$ cat config.mk
export PLATFORM = ihp-sg13g2
export DESIGN_NAME = jlsemi_util_clkgate_ctrl_flat
export DESIGN_NICKNAME = d
export VERILOG_FILES = /design/src/rtl/jlsemi_util_clkgate_ctrl_if.sv /design/src/rtl/jlsemi_util_clkgate_ctrl.sv /design/src/flat_wrapper.sv
export SDC_FILE = /design/constraint.sdc
export NUM_CORES = 1
export LEC_CHECK = 0
export BUFFER_PORTS_ARGS = -buffer_cell sg13g2_buf_2
export CORE_ASPECT_RATIO = 1.1
export CORE_MARGIN = 25
export CORE_UTILIZATION = 60
export DETAILED_ROUTE_END_ITERATION = 8
export HOLD_SLACK_MARGIN = 0.08
export PLACE_DENSITY = 0.84
export SYNTH_ARGS = -nofsm -noshare
export SYNTH_HDL_FRONTEND = slang
export SYNTH_SLANG_ARGS = --single-unit
$ cat constraint.sdc
create_clock -name clk_i -period 3.5 [get_ports clk_i]
set_input_delay 0.35 -clock clk_i [delete_from_list [all_inputs] [get_ports clk_i]]
set_output_delay 0.35 -clock clk_i [all_outputs]
set_load 0.01 [all_outputs]
$ cat src/rtl/jlsemi_util_clkgate_ctrl_if.sv
// ---------------------------------------------------------------------------
// jlsemi_util_clkgate_ctrl_if
// Groups the request/status signals between a gated functional domain (plus
// its software/DFT control) and the clock-gate controller.
//
// Handshake semantics: there is no valid/ready pair. wake_req_i, busy_i and
// force_on_i are levels sampled on every clock edge. clk_rdy_o and clk_off_o
// are registered status levels: clk_rdy_o=1 means the gated clock is running,
// clk_off_o=1 means it is stopped, and both 0 means a transition is in flight.
//
// Signals:
//   wake_req_i      level request to keep/turn the gated clock on
//   busy_i          activity from the gated domain (same effect as wake_req_i)
//   force_on_i      override: never auto-gate while high
//   idle_thr_i      consecutive idle cycles before gating (0 = never gate)
//   clk_en_o        registered enable to the clock-gate cell
//   clk_rdy_o       gated clock guaranteed running
//   clk_off_o       gated clock guaranteed stopped
//   wake_cnt_o      saturating count of OFF->WAKE transitions
//   dbg_state_o     current controller state (OFF=0, WAKE=1, ON=2, DRAIN=3)
//   dbg_idle_cnt_o  current idle counter value
// Modports:
//   master  the side that issues requests and observes status
//   slave   the controller
// ---------------------------------------------------------------------------
interface jlsemi_util_clkgate_ctrl_if #(
    parameter int IDLE_W = 8,
    parameter int WCNT_W = 16
);
    logic              wake_req_i;
    logic              busy_i;
    logic              force_on_i;
    logic [IDLE_W-1:0] idle_thr_i;
    logic              clk_en_o;
    logic              clk_rdy_o;
    logic              clk_off_o;
    logic [WCNT_W-1:0] wake_cnt_o;
    logic [1:0]        dbg_state_o;
    logic [IDLE_W-1:0] dbg_idle_cnt_o;

    modport master (
        output wake_req_i, busy_i, force_on_i, idle_thr_i,
        input  clk_en_o, clk_rdy_o, clk_off_o, wake_cnt_o,
        input  dbg_state_o, dbg_idle_cnt_o
    );

    modport slave (
        input  wake_req_i, busy_i, force_on_i, idle_thr_i,
        output clk_en_o, clk_rdy_o, clk_off_o, wake_cnt_o,
        output dbg_state_o, dbg_idle_cnt_o
    );
endinterface

$ cat src/rtl/jlsemi_util_clkgate_ctrl.sv
// ---------------------------------------------------------------------------
// jlsemi_util_clkgate_ctrl
// Drives clk_en for a downstream synchronising clock-gate cell. Wakes the
// gated domain on request/activity, reports clock-ready only after the gate's
// enable latency, auto-gates after a programmable idle period and reports
// clock-off only after the gate-off latency. All outputs are registered.
//
// Parameters:
//   EN_LAT  cycles from a clk_en_o edge to the gate output changing (>=1)
//   IDLE_W  width of the idle threshold and idle counter
//   WCNT_W  width of the saturating wake-event counter
// Ports:
//   clk_i   always-on clock (same clock as the gate cell)
//   rst_i   asynchronous reset, active high
//   bus     slave side of jlsemi_util_clkgate_ctrl_if (requests in, status out)
// ---------------------------------------------------------------------------
module jlsemi_util_clkgate_ctrl #(
    parameter int EN_LAT = 4,
    parameter int IDLE_W = 8,
    parameter int WCNT_W = 16
) (
    input  logic                        clk_i,
    input  logic                        rst_i,
    jlsemi_util_clkgate_ctrl_if.slave   bus
);
    // lat_cnt counts up to EN_LAT (it also increments on the exit edge).
    localparam int LAT_W = $clog2(EN_LAT + 1);
    localparam logic [LAT_W-1:0] LAT_LAST = LAT_W'(EN_LAT - 1);

    typedef enum logic [1:0] {
        ST_OFF   = 2'd0,
        ST_WAKE  = 2'd1,
        ST_ON    = 2'd2,
        ST_DRAIN = 2'd3
    } state_t;

    state_t            state_q,    state_d;
    logic [LAT_W-1:0]  lat_cnt_q,  lat_cnt_d;
    logic [IDLE_W-1:0] idle_cnt_q, idle_cnt_d;
    logic              clk_en_q,   clk_en_d;
    logic              clk_rdy_q,  clk_rdy_d;
    logic              clk_off_q,  clk_off_d;
    logic [WCNT_W-1:0] wake_cnt_q, wake_cnt_d;

    logic              act;
    logic [IDLE_W:0]   idle_next;

    always_comb begin
        state_d    = state_q;
        lat_cnt_d  = lat_cnt_q;
        idle_cnt_d = idle_cnt_q;
        clk_en_d   = clk_en_q;
        clk_rdy_d  = clk_rdy_q;
        clk_off_d  = clk_off_q;
        wake_cnt_d = wake_cnt_q;

        act = bus.wake_req_i | bus.busy_i | bus.force_on_i;
        // One bit wider so the threshold compare cannot wrap at all-ones.
        idle_next = {1'b0, idle_cnt_q} + (IDLE_W + 1)'(1);

        case (state_q)
            ST_OFF: begin
                if (act) begin
                    state_d   = ST_WAKE;
                    clk_en_d  = 1'b1;
                    clk_off_d = 1'b0;
                    lat_cnt_d = '0;
                    if (wake_cnt_q != '1) begin
                        wake_cnt_d = wake_cnt_q + WCNT_W'(1);
                    end
                end
            end

            ST_WAKE: begin
                // Wake is committed once started; act is ignored here.
                lat_cnt_d = lat_cnt_q + LAT_W'(1);
                if (lat_cnt_q == LAT_LAST) begin
                    state_d    = ST_ON;
                    clk_rdy_d  = 1'b1;
                    idle_cnt_d = '0;
                end
            end

            ST_ON: begin
                if (act) begin
                    idle_cnt_d = '0;
                end else if (bus.idle_thr_i != '0) begin
                    if (idle_cnt_q != '1) begin
                        idle_cnt_d = idle_cnt_q + IDLE_W'(1);
                    end
                    // Gate on the idle_thr-th idle cycle; a threshold lowered
                    // below the running count gates on the next idle cycle.
                    if (idle_next >= {1'b0, bus.idle_thr_i}) begin
                        state_d   = ST_DRAIN;
                        clk_en_d  = 1'b0;
                        clk_rdy_d = 1'b0;
                        lat_cnt_d = '0;
                    end
                end
            end

            ST_DRAIN: begin
                // Drain always completes; a new request re-wakes from OFF.
                lat_cnt_d = lat_cnt_q + LAT_W'(1);
                if (lat_cnt_q == LAT_LAST) begin
                    state_d   = ST_OFF;
                    clk_off_d = 1'b1;
                end
            end

            default: begin
                state_d   = ST_OFF;
                clk_en_d  = 1'b0;
                clk_rdy_d = 1'b0;
                clk_off_d = 1'b1;
            end
        endcase
    end

    always_ff @(posedge clk_i or posedge rst_i) begin
        if (rst_i) begin
            state_q    <= ST_OFF;
            lat_cnt_q  <= '0;
            idle_cnt_q <= '0;
            clk_en_q   <= 1'b0;
            clk_rdy_q  <= 1'b0;
            clk_off_q  <= 1'b1;
            wake_cnt_q <= '0;
        end else begin
            state_q    <= state_d;
            lat_cnt_q  <= lat_cnt_d;
            idle_cnt_q <= idle_cnt_d;
            clk_en_q   <= clk_en_d;
            clk_rdy_q  <= clk_rdy_d;
            clk_off_q  <= clk_off_d;
            wake_cnt_q <= wake_cnt_d;
        end
    end

    assign bus.clk_en_o       = clk_en_q;
    assign bus.clk_rdy_o      = clk_rdy_q;
    assign bus.clk_off_o      = clk_off_q;
    assign bus.wake_cnt_o     = wake_cnt_q;
    assign bus.dbg_state_o    = state_q;
    assign bus.dbg_idle_cnt_o = idle_cnt_q;

endmodule

$ cat src/flat_wrapper.sv
// flat-port wrapper written by rule: the top's interface ports become plain ports
module jlsemi_util_clkgate_ctrl_flat 
#(
    parameter int EN_LAT = 4,
    parameter int IDLE_W = 8,
    parameter int WCNT_W = 16
)
  (clk_i, rst_i, bus_wake_req_i, bus_busy_i, bus_force_on_i, bus_idle_thr_i, bus_clk_en_o, bus_clk_rdy_o, bus_clk_off_o, bus_wake_cnt_o, bus_dbg_state_o, bus_dbg_idle_cnt_o);
  jlsemi_util_clkgate_ctrl_if #(.IDLE_W(IDLE_W), .WCNT_W(WCNT_W)) bus_i ();
  input  logic clk_i;
  input  logic rst_i;
  input wire logic [$bits(bus_i.wake_req_i)-1:0] bus_wake_req_i;
  input wire logic [$bits(bus_i.busy_i)-1:0] bus_busy_i;
  input wire logic [$bits(bus_i.force_on_i)-1:0] bus_force_on_i;
  input wire logic [$bits(bus_i.idle_thr_i)-1:0] bus_idle_thr_i;
  output wire logic [$bits(bus_i.clk_en_o)-1:0] bus_clk_en_o;
  output wire logic [$bits(bus_i.clk_rdy_o)-1:0] bus_clk_rdy_o;
  output wire logic [$bits(bus_i.clk_off_o)-1:0] bus_clk_off_o;
  output wire logic [$bits(bus_i.wake_cnt_o)-1:0] bus_wake_cnt_o;
  output wire logic [$bits(bus_i.dbg_state_o)-1:0] bus_dbg_state_o;
  output wire logic [$bits(bus_i.dbg_idle_cnt_o)-1:0] bus_dbg_idle_cnt_o;
  assign bus_i.wake_req_i = bus_wake_req_i;
  assign bus_i.busy_i = bus_busy_i;
  assign bus_i.force_on_i = bus_force_on_i;
  assign bus_i.idle_thr_i = bus_idle_thr_i;
  assign bus_clk_en_o = bus_i.clk_en_o;
  assign bus_clk_rdy_o = bus_i.clk_rdy_o;
  assign bus_clk_off_o = bus_i.clk_off_o;
  assign bus_wake_cnt_o = bus_i.wake_cnt_o;
  assign bus_dbg_state_o = bus_i.dbg_state_o;
  assign bus_dbg_idle_cnt_o = bus_i.dbg_idle_cnt_o;
  jlsemi_util_clkgate_ctrl #(.EN_LAT(EN_LAT), .IDLE_W(IDLE_W), .WCNT_W(WCNT_W)) u_core (.clk_i(clk_i), .rst_i(rst_i), .bus(bus_i));
endmodule
# Word level (Yosys, flattened, before mapping)
# Cells that the tools add are included.
[word_totals]
input_bits = 13
word_cells = 67
register_bits = 32
out_inout_bits = 29
[classes]
n_eq_ne = 14
n_lt_le_gt_ge = 1
add_sub_neg = 4
mux = 26
reduce_logical = 13
n_bitwise = 2
[ops]
columns = ["cell", "count"]
rows = [
  ["8-bit 2-to-1 mux", 4],
  ["16-bit by 1-bit adder with 16-bit output (second input constant)", 1],
  ["16-bit inequality test (second input constant)", 1],
  ["8-bit one-hot mux with 2 select lines", 1],
  ["2-bit 2-to-1 mux", 6],
  ["3-bit 2-to-1 mux", 4],
  ["2-bit by 1-bit inequality test with 1-bit output (second input constant)", 5],
  ["5-bit AND reduction", 2],
  ["8-bit by 1-bit adder with 9-bit output (second input constant)", 1],
  ["9-bit by 8-bit greater-or-equal comparator with 1-bit output", 1],
  ["3-bit one-hot mux with 3 select lines", 1],
  ["8-bit by 1-bit adder with 8-bit output (second input constant)", 1],
  ["8-bit inequality test (second input constant)", 1],
  ["2-bit one-hot mux with 4 select lines", 1],
  ["4-bit AND reduction", 2],
  ["8-bit nonzero test", 1],
  ["1-bit 2-to-1 mux", 6],
  ["3-bit by 1-bit inequality test with 1-bit output (second input constant)", 2],
  ["1-bit one-hot mux with 2 select lines", 3],
  ["3-bit AND reduction", 2],
  ["6-bit AND reduction", 1],
  ["2-bit nonzero test", 3],
  ["2-bit == test (second input constant)", 2],
  ["3-bit by 1-bit adder with 3-bit output (second input constant)", 1],
  ["6 further kinds", 7],
]

# Logic depth before layout (Yosys ltp)
# Gate-level depths: netlist of run 1.
[logic_depth]
ltp_word = 6
ltp_mapped = 8
depth_no_buf = 6

# Worst setup path before layout of run 1
# Ideal clock, no wire load.
[synth_path]
path_kind = "input-to-reg"
start = "input bus_wake_req_i"
end = "register u_core.idle_cnt_q[2] (netlist: u_core.bus.dbg_idle_cnt_o[2])"
stages = 7
arrival_ns = 1.156
slack_ns = 2.217
setup_time_ns = 0.127
path_cell_list = "nor3_1 nand2_1 nand2b_1 buf_4 or2_1 buf_1 o21ai_1"
[synth_via]
elab_chain_cells = 4
elab_cells_between_ends = 7
cone_classes = "eq/ne (2); mux (2); bitwise (2); reduce/logical (1)"
[synth_rtl]
columns = ["item", "line", "rtl"]
rows = [
  ["start: declaration", "flat_wrapper.sv:12", "input wire logic [$bits(bus_i.wake_req_i)-1:0] bus_wake_req_i;"],
  ["1-bit bitwise OR * (2 in a row)", "jlsemi_util_clkgate_ctrl.sv:57", "act = bus.wake_req_i | bus.busy_i | bus.force_on_i;"],
  ["3-bit by 1-bit inequality test with 1-bit output (no source line) / 8-bit 2-to-1 mux (equally long branches)", "n/a", ""],
  ["4-bit AND reduction (no source line) / 8-bit one-hot mux with 2 select lines (equally long branches)", "n/a", ""],
  ["end signal: assignment", "jlsemi_util_clkgate_ctrl.sv:132", "idle_cnt_q <= idle_cnt_d;"],
  ["end: declaration", "jlsemi_util_clkgate_ctrl.sv:39", "logic [IDLE_W-1:0] idle_cnt_q, idle_cnt_d;"],
]
# Mark *: on every way between the ends. The rest lies on a longest branch, timed or not.
# A chain may end at the register's enable or synchronous reset.

# Worst setup path after layout of run 1
[layout_path]
start = "register u_core.idle_cnt_q[3] (netlist: u_core.bus.dbg_idle_cnt_o[3])"
end = "register u_core.state_q[0] (netlist: u_core.bus.dbg_state_o[0])"
[layout_via]
elab_chain_cells = 4
[layout_rtl]
columns = ["item", "line", "rtl"]
rows = [
  ["8-bit by 1-bit adder with 9-bit output", "jlsemi_util_clkgate_ctrl.sv:59", "idle_next = {1'b0, idle_cnt_q} + (IDLE_W + 1)'(1);"],
  ["9-bit by 8-bit greater-or-equal comparator with 1-bit output", "jlsemi_util_clkgate_ctrl.sv:93", "if (idle_next >= {1'b0, bus.idle_thr_i}) begin"],
  ["2-bit by 1-bit inequality test with 1-bit output (no source line)", "n/a", ""],
  ["6-bit AND reduction (no source line)", "n/a", ""],
  ["end signal: assignment", "jlsemi_util_clkgate_ctrl.sv:130", "state_q <= state_d;"],
  ["end: declaration", "jlsemi_util_clkgate_ctrl.sv:37", "state_t state_q, state_d;"],
]
# Every way passes these cells.

==> impl_metrics.env, run 1 <==
export IMPL_outcome="completed"
export IMPL_ys_top_cells_by_count="32 x dfrbpq_1, 23 x o21ai_1, 20 x nor2_1"
export IMPL_min_period_ps=1520
export IMPL_cts_tree="done"
export IMPL_cellLeakagePower_nw=127
export IMPL_tapCellCount=0
export IMPL_vias_per_cell=6.09
export IMPL_synthesis_area_mm2=0.00358
export IMPL_cts_hold_buf=0
export IMPL_worstRegToRegCells=7
export IMPL_place_gp_congestion=0.533
export IMPL_seqCellArea_mm2=0.00157
export IMPL_grt_overflow=0
export IMPL_crit_end="u_core.bus.dbg_state_o[0]"
export IMPL_path_common_cell="and4_1"
export IMPL_post_cts_repair_setup_buffers=0
export IMPL_synthCells=236
export IMPL_grt_pass1_wl_mm=10.6
export IMPL_root_buffer="buf_4"
export IMPL_dp_cells=283
export IMPL_finalHoldViolations=0
export IMPL_start_kind="flip-flop"
export IMPL_synth_seq_cells=32
export IMPL_avgSynthCellArea_um2=15.2
export IMPL_dieArea_mm2=0.0162
export IMPL_finalNonFillerCells=292
export IMPL_drv_fanout=0
export IMPL_worstMarginPinSlew_ps=378
export IMPL_numCtsBuffers=9
export IMPL_path_clk_slew_ps=40
export IMPL_antenna_found_initial=0
export IMPL_crit_type="reg2reg"
export IMPL_syn_nets=249
export IMPL_r2r_slack_ps=1980
export IMPL_rsz0062_at_grt="false"
export IMPL_io_pins=42
export IMPL_powerDensity_mw_per_mm2=259
export IMPL_synth_largest_area_cell="dfrbpq_1"
export IMPL_crit_slowest_cell="dfrbpq_1"
export IMPL_n_antenna_cell=0
export IMPL_fin_area_mm2=0.00406
export IMPL_rr_startpoint="u_core.bus.dbg_idle_cnt_o[3]"
export IMPL_io_buffers=41
export IMPL_place_ws_ps=1930
export IMPL_crit_start="u_core.bus.dbg_idle_cnt_o[3]"
export IMPL_crit_fanout=8
export IMPL_drv_slew=0
export IMPL_maxCapViolCount=0
export IMPL_dp_hpwl_mm=5.45
export IMPL_power_total_mw=1.05
export IMPL_hold_class="reg2reg"
export IMPL_yosysSeqAreaShare_pct=43.8
export IMPL_die_y_um=131
export IMPL_first_iter_violations=97
export IMPL_grt_util_all_layers_pct=5.69
export IMPL_wire_per_inst_um=22.6
export IMPL_worstPathArrival_ps=1610
export IMPL_finalClockSkew_ps=3.59
export IMPL_critPathCaptureType="flip-flop"
export IMPL_num_vias=1777
export IMPL_place_area_mm2=0.00393
export IMPL_area_growth_pct=13.6
export IMPL_maxSlewHeadroom_pct=84.9
export IMPL_slowest_delay_ps=260
export IMPL_worstPathCellList="and4_1 -> buf_1 -> nand2_2 -> nand3_1 -> nand4_1 -> o21ai_1 -> and4_1"
export IMPL_cp_required_ps=3590
export IMPL_yosysMostFrequentCell="dfrbpq_1"
export IMPL_fin_nets=307
export IMPL_cts_htree_levels=3
export IMPL_setup_tns_ps=0
export IMPL_hp_start="u_core.bus.wake_cnt_o[11]"
export IMPL_cts_resized=0
export IMPL_reg2reg_to="u_core.bus.dbg_state_o[0]"
export IMPL_setup_ws_ps=1980
export IMPL_core_area_mm2=0.00579
export IMPL_dr_pass1_iters=4
export IMPL_post_route_period_util_pct=43.5
export IMPL_drive_gt1_share_pct=18.8
export IMPL_yosys_warnings=1
export IMPL_ir_worst_vdd_uv=3190
export IMPL_drc=0
export IMPL_synth_top_area_share_pct=43.8
export IMPL_insertion_delay_ps=210
export IMPL_cts_buffer_depth=2
export IMPL_multi_input_area_mm2=0.00180
export IMPL_synth_area_leaders="dfrbpq_1 44%, o21ai_1 5.8%, xnor2_1 4.5%"
export IMPL_routed_wl_mm=6.60
export IMPL_fillers=292
export IMPL_ant_nets=0
export IMPL_grt_pass1_vias=1705
export IMPL_rows=21
export IMPL_initial_utilization_pct=61.7
export IMPL_setup_viol=0
export IMPL_ys_flop_type="dfrbpq_1"
export IMPL_cts_sinks=32
export IMPL_die_w_um=124
export IMPL_synth_distinct_cells=34
export IMPL_timing_fmax_mhz=657
export IMPL_grt_max_degree=9
==> final cells by class <==
| class | instances | area share [%] |
|---|---|---|
| Timing Repair Buffer | 54 | 11.5 |
| Sequential cell | 32 | 38.6 |
| Clock buffer | 9 | 3.21 |
| Inverter | 19 | 2.54 |
| Multi-Input combinational cell | 178 | 44.2 |
==> sequential cells by signal, summed over array words and instances (netlist names) <==
signal                     flops
u_core.bus.wake_cnt_o         16
u_core.bus.clk_rdy_o           1
u_core.bus.clk_off_o           1
u_core.bus.clk_en_o            1
u_core.bus.dbg_state_o         2
u_core.bus.dbg_idle_cnt_o      8
u_core.lat_cnt_q               3
==> worst min-delay path by stage <==
stage / slack (ps) / end / cells after the start
after floorplan: 290 / u_core.bus.wake_cnt_o[5] / 1
after global placement: 280 / u_core.bus.wake_cnt_o[11] / 1
after detailed placement: 280 / u_core.bus.wake_cnt_o[11] / 1
after CTS: 290 / u_core.bus.wake_cnt_o[11] / 1
after global routing: 310 / u_core.bus.wake_cnt_o[11] / 1
final: 290 / u_core.bus.wake_cnt_o[11] / 1
==> placed cells by master (no fill, tap or decap), types with 11 or more instances in the layout <==
cell type | netlist | routed
xnor2_1 | 11 | 11
buf_1 | 2 | 13
nor2_1 | 20 | 20
a21oi_1 | 13 | 13
dfrbpq_1 | 32 | 32
buf_2 | 1 | 41
nand2_1 | 18 | 18
o21ai_1 | 23 | 23
inv_1 | 19 | 19
nand3_1 | 13 | 13
==> routing by layer <==
layer   vias to the layer above  routed length (um)  global-route usage [%]
Metal1                      952                   -                       -
Metal2                      775                3490                    15.0
Metal3                       48                2890                    8.48
Metal4                        2                 202                       0
Metal5                        -                  12                       0
==> worst max-delay path, delay by kind of cell, from the launching register on <==
family / cells / cell delay (ps)
buffers and inverters: 1 / 160
AO/OA/AOI/OAI: 1 / 220
flip-flops: 1 / 260
AND/OR/NAND/NOR: 5 / 750
==> where the power goes <==
group          switching (mW)  internal [mW]
clock network          0.0770         0.0937
logic                   0.142          0.110
registers              0.0438          0.587
==> metrics by stage <==
step | utilization [%] | hold slack, ps
6_report | 70.2 | 292
5_1_grt | 70.2 | 307
4_1_cts | 70.2 | 293
3_5_place_dp | 67.9 | 284
3_3_place_gp | 67.9 | 281
2_1_floorplan | - | 291
==> cell families after synthesis <==
logic type,after synthesis,synth area share [%]
AND/OR/NAND/NOR,112,28.9
AO/OA/AOI/OAI,46,12.9
flip-flops,32,43.8
buffers and inverters,26,5.94
XOR/XNOR,17,6.90
multiplexers,3,1.52
(Power assumes the default switching activity.)
==> inputs of run 2 (changes only) <==
CORE_UTILIZATION = 51   (was 60)
PLACE_DENSITY = 0.75   (was 0.84)
clock period = 1.4 ns   (was 3.5 ns; I/O delays follow)
==> run 2 against run 1 <==
Net effect:
- critical path depth did not move
- cell count rose by 5.1%
- fmax rose by 14%
- sequential power rose to 2.5 times the previous value
- register-to-register slack got worse by 1900 ps
- clock-buffer cell count did not move
- global-route usage fell by 0.27 points
- non-clock buffer count rose by 15
- worst hold slack got worse by 63 ps
- die area rose by 11%
- core utilization fell by 6.2 points
- routed wire length rose by 8.4%
- critical path type unchanged
- largest power group unchanged
- highest routed layer is now Metal4
==> impl_metrics.env, run 2 (same netlist as run 1, synthesis figures left out) <==
export IMPL_outcome="completed"
export IMPL_grt_max_degree=9
export IMPL_layout_common_cells="45 x buf_2, 32 x dfrbpq_1, 23 x o21ai_1, 23 x buf_1"
export IMPL_num_vias=1811
export IMPL_critPathCaptureType="flip-flop"
export IMPL_worstPathArrival_ps=1420
export IMPL_path_clk_slew_ps=30
export IMPL_final_core_util_pct=64.0
export IMPL_grt_util_all_layers_pct=5.42
export IMPL_cts_tree="done"
export IMPL_switching_share_pct=25.4
export IMPL_vias_per_cell=5.90
export IMPL_cts_hold_buf=0
export IMPL_dp_hpwl_mm=5.69
export IMPL_cellLeakagePower_nw=169
export IMPL_finalClockSkew_ps=6.77
export IMPL_cts_htree_levels=3
export IMPL_fin_area_mm2=0.00421
export IMPL_p_switching_mw=0.680
export IMPL_routed_wl_mm=7.15
export IMPL_setup_viol=0
export IMPL_drc=0
export IMPL_io_buffers=41
export IMPL_area_growth_pct=17.8
export IMPL_core_area_mm2=0.00659
export IMPL_drt_metal2_wl_mm=3.90
export IMPL_place_area_mm2=0.00403
export IMPL_fin_nets=322
export IMPL_post_route_period_util_pct=95.3
export IMPL_crit_type="reg2reg"
export IMPL_powerDensity_mw_per_mm2=636
export IMPL_grt_pass1_vias=1788
export IMPL_cts_buffer_depth=2
export IMPL_maxCapViolCount=0
export IMPL_cts_sinks=32
export IMPL_grt_pass1_wl_mm=11.2
export IMPL_root_buffer="buf_4"
export IMPL_path_common_cell="o21ai_1"
export IMPL_insertion_delay_ps=220
export IMPL_ant_nets=0
export IMPL_worstPathCellList="nand4_1 -> buf_2 -> nor3_1 -> o21ai_1 -> o21ai_1 -> and3_1 -> a22oi_1"
export IMPL_maxSlewHeadroom_pct=88.7
export IMPL_grt_overflow=0
export IMPL_dr_wl_metal3_mm=3.13
export IMPL_path_delay_family="simple AND/OR/NAND/NOR gates"
export IMPL_crit_fanout=5
export IMPL_p_comb_share_pct=24.5
export IMPL_io_pins=42
export IMPL_hold_class="in2async"
export IMPL_setup_ws_ps=65.3
export IMPL_numCtsBuffers=9
export IMPL_slowest_delay_ps=230
export IMPL_reg2reg_to="u_core.lat_cnt_q[1]"
export IMPL_p_int_mw=2.00
export IMPL_largest_register_ffs=16
export IMPL_initial_utilization_pct=54.3
export IMPL_p_seq_share_pct=59.2
export IMPL_crit_slowest_cell="dfrbpq_1"
export IMPL_setup_tns_ps=0
export IMPL_top_layer="Metal4"
export IMPL_tapCellCount=0
export IMPL_die_y_um=138
export IMPL_path_buf_inv=1
export IMPL_finalHoldViolations=0
export IMPL_drv_slew=0
export IMPL_die_w_um=130
export IMPL_dr_pass1_iters=4
export IMPL_cp_required_ps=1480
export IMPL_rows=22
export IMPL_timing_fmax_mhz=749
export IMPL_worstMarginPinSlew_ps=284
export IMPL_place_ws_ps=78.7
export IMPL_drv_fanout=0
export IMPL_first_iter_violations=114
export IMPL_ir_worst_vdd_uv=3240
export IMPL_n_antenna_cell=0
export IMPL_power_frac_clock_pct=16.3
export IMPL_rr_startpoint="u_core.bus.dbg_idle_cnt_o[0]"
export IMPL_place_gp_congestion=0.505
export IMPL_start_kind="flip-flop"
export IMPL_dieArea_mm2=0.0179
export IMPL_antenna_found_initial=0
export IMPL_r2r_slack_ps=70
export IMPL_wire_per_inst_um=23.3
export IMPL_wl_metal4_um=122
export IMPL_drive_gt1_share_pct=20.5
export IMPL_rsz0062_at_grt="true"
export IMPL_min_period_ps=1330
export IMPL_layout_commonest_cell="buf_2"
export IMPL_worstRegToRegCells=7
run 2: cell types whose count changed in the layout (fill, tap and decap cells not counted), sizes merged:
cell,before,now
buf,63,78
run 2: metrics by stage:
step / cells / hold slack [ps] / total power [mW]
floorplan: 236 / 291 / 1.99
CTS: 303 / 218 / 2.68
global route: 307 / 222 / 2.82
detailed placement: 294 / 295 / 2.24
global placement: 294 / 278 / 2.22
finish: 307 / 230 / 2.68
run 2: routing by layer:
layer / up-vias / track usage (%)
Metal5: - / 0
Metal2: 788 / 13.7
Metal1: 984 / -
Metal4: 0 / 0
Metal3: 39 / 8.55
run 2: worst max path at each step:
| stage | from | end | cells after the start |
|---|---|---|---|
| after detailed placement | u_core.bus.dbg_idle_cnt_o[0] | u_core.bus.dbg_state_o[0] | 7 |
| after CTS | u_core.bus.wake_cnt_o[1] | u_core.bus.wake_cnt_o[15] | 6 |
| after floorplan | u_core.bus.dbg_idle_cnt_o[0] | u_core.bus.dbg_state_o[0] | 8 |
| after global routing | u_core.bus.dbg_idle_cnt_o[0] | u_core.lat_cnt_q[1] | 7 |
| after global placement | u_core.bus.dbg_idle_cnt_o[0] | u_core.bus.dbg_state_o[0] | 7 |
| final | u_core.bus.dbg_idle_cnt_o[0] | u_core.lat_cnt_q[1] | 7 |
run 2: repair_timing:
item	4_1_cts	5_1_grt
endpoints found under the setup margin	0	10
setup buffers	0	4
resized for setup	0	5
run 2: cell type report:
cell class / instances / area, um^2
clock buffer: 9 / 131
fill: 353 / 2370
inverter: 19 / 103
multi-input combinational: 178 / 1810
sequential: 32 / 1570
timing repair buffer: 69 / 599
run 2: power by group through the flow:
stage	Sequential (mW)	Clock (mW)	Combinational (mW)
detailed placement	1.60	0	0.641
CTS	1.59	0.450	0.644
global placement	1.59	0	0.629
floorplan	1.61	0	0.384
global route	1.61	0.483	0.728
finish	1.59	0.435	0.657
==> inputs of run 3 (changes only) <==
==> constraint.sdc (replaced) <==
create_clock -name clk_i -period 1.4 [get_ports clk_i]
set_input_delay 0.21 -clock clk_i [delete_from_list [all_inputs] [get_ports clk_i]]
set_output_delay 0.21 -clock clk_i [all_outputs]
set_load 0.01 [all_outputs]
==> run 3 against run 2 <==
Net effect:
- register-to-register slack gained 30 ps
- critical path depth shrank 1
- die area is the same
- non-clock buffer count grew 3
- sequential share of layout area is essentially flat
- routed wire length shrank 5.6%
- total power shrank 0.31%
- global-route usage shrank 0.12 points
- flip-flop and latch count is the same
- critical path type unchanged
- critical endpoint is now u_core.bus.dbg_state_o[0]
==> impl_metrics.env, run 3 (same netlist as run 1, synthesis figures left out) <==
export IMPL_crit_fanout=6
export IMPL_insertion_delay_ps=210
export IMPL_worstMarginPinSlew_ps=267
export IMPL_cts_htree_levels=3
export IMPL_vias_per_cell=5.78
export IMPL_place_area_mm2=0.00401
export IMPL_cts_sinks=32
export IMPL_drv_fanout=0
export IMPL_drv_slew=0
export IMPL_grt_pass1_wl_mm=11.0
export IMPL_ant_nets=0
export IMPL_layout_common_cells="46 x buf_2, 31 x dfrbpq_1, 25 x buf_1"
export IMPL_maxCapViolCount=0
export IMPL_root_buffer="buf_4"
export IMPL_min_period_ps=1300
export IMPL_timing_fmax_mhz=766
export IMPL_io_pins=42
export IMPL_fin_area_mm2=0.00421
export IMPL_p_comb_share_pct=24.9
export IMPL_powerDensity_mw_per_mm2=633
export IMPL_area_growth_pct=17.9
export IMPL_cellLeakagePower_nw=170
export IMPL_layout_commonest_cell="buf_2"
export IMPL_tapCellCount=0
export IMPL_ir_worst_vdd_uv=3000
export IMPL_cts_buffer_depth=2
export IMPL_p_switching_mw=0.659
export IMPL_dp_hpwl_mm=5.54
export IMPL_cp_required_ps=1490
export IMPL_die_w_um=130
export IMPL_numCtsBuffers=9
export IMPL_routed_wl_mm=6.75
export IMPL_post_route_period_util_pct=93.2
export IMPL_fin_nets=325
export IMPL_antenna_found_initial=0
export IMPL_core_area_mm2=0.00659
export IMPL_crit_type="reg2reg"
export IMPL_cts_tree="done"
export IMPL_setup_viol=0
export IMPL_rows=22
export IMPL_critPathCaptureType="flip-flop"
export IMPL_dr_pass1_iters=4
export IMPL_io_buffers=41
export IMPL_grt_util_all_layers_pct=5.30
export IMPL_finalHoldViolations=0
export IMPL_path_delay_family="simple AND/OR/NAND/NOR gates"
export IMPL_path_clk_slew_ps=40
export IMPL_setup_tns_ps=0
export IMPL_worstPathArrival_ps=1400
export IMPL_wire_per_inst_um=21.8
export IMPL_path_buf_inv=0
export IMPL_place_gp_congestion=0.510
export IMPL_cts_hold_buf=0
export IMPL_num_vias=1791
export IMPL_drive_gt1_share_pct=20.3
export IMPL_initial_utilization_pct=54.3
export IMPL_finalClockSkew_ps=4.51
export IMPL_p_int_mw=2.01
export IMPL_die_y_um=138
export IMPL_switching_share_pct=24.7
export IMPL_rsz0062_at_grt="true"
export IMPL_outcome="completed"
export IMPL_hold_class="reg2reg"
export IMPL_maxSlewHeadroom_pct=89.4
export IMPL_slowest_delay_ps=240
export IMPL_p_seq_share_pct=59.4
export IMPL_power_frac_clock_pct=15.7
export IMPL_grt_max_degree=9
export IMPL_worstPathCellList="and4_2 -> nand2_2 -> nand3_1 -> nand4_1 -> o21ai_1 -> and4_1"
export IMPL_n_antenna_cell=0
export IMPL_grt_pass1_vias=1821
export IMPL_grt_overflow=0
export IMPL_dieArea_mm2=0.0179
export IMPL_drc=0
export IMPL_first_iter_violations=119
export IMPL_largest_register_ffs=16
export IMPL_crit_slowest_cell="o21ai_1"
export IMPL_start_kind="flip-flop"
[run 3: cell types whose count changed in the layout (fill, tap and decap cells not counted), sizes merged]
| cell | before | now |
|---|---|---|
| buf | 78 | 81 |
[run 3: worst register-to-register path: cells and delay by family (launching register included)]
kind | cells | stage delay (ps)
AOI/OAI and AO/OA | 1 | 240
DFF | 1 | 200
and+or+nand+nor | 5 | 750
[run 3: cell type report]
class | instances | area, um^2
Multi-Input combinational cell | 178 | 1800
Clock buffer | 9 | 131
Sequential cell | 32 | 1570
Fill cell | 343 | 2370
Timing Repair Buffer | 72 | 613
Inverter | 19 | 103
[run 3: path summary, 6_finish.rpt]
kind / startpoint / to / slack [ps] / cells after the start
hold reg to reg: u_core.bus.wake_cnt_o[11] / u_core.bus.wake_cnt_o[11] / 290 / 1
hold / removal: u_core.bus.wake_cnt_o[11] / u_core.bus.wake_cnt_o[11] / 290 / 1
max in group asynchronous: rst_i / u_core.lat_cnt_q[2] / 710 / 4
setup / recovery: u_core.bus.dbg_idle_cnt_o[0] / u_core.bus.dbg_state_o[0] / 100 / 6
setup reg to reg: u_core.bus.dbg_idle_cnt_o[0] / u_core.bus.dbg_state_o[0] / 100 / 6
min in group asynchronous: rst_i / u_core.bus.wake_cnt_o[8] / 340 / 2
[run 3: repair_timing]
item                                   in CTS  in global routing
endpoints found under the hold margin       0                  0
setup buffers                               0                  8
setup endpoints to repair                   0                  8
resized for setup                           0                  3
[run 3: through the flow]
step	setup WS [ps]	total power, mW	cells	hold slack, ps	utilization [%]
after global placement	58.5	2.22	293	277	60.9
after global routing	-18.8	2.82	310	309	64.0
after CTS	32.4	2.66	302	295	62.9
after floorplan	145	1.99	236	291	-
after detailed placement	49.3	2.23	293	286	60.9
final	95.0	2.67	310	289	64.0
[run 3: power by group through the flow]
stage	logic, mW	clock network (mW)	registers, mW
finish	0.665	0.420	1.58
floorplan	0.384	0	1.61
global placement	0.632	0	1.59
detailed placement	0.637	0	1.60
global route	0.747	0.473	1.60
CTS	0.639	0.434	1.58
[run 3: layer usage]
metal   track usage, %  wire, um  vias to the layer above
Metal5               0         0                        -
Metal1               -         -                      989
Metal3            8.30      2980                       33
Metal4               0       186                        0
Metal2            13.5      3590                      769
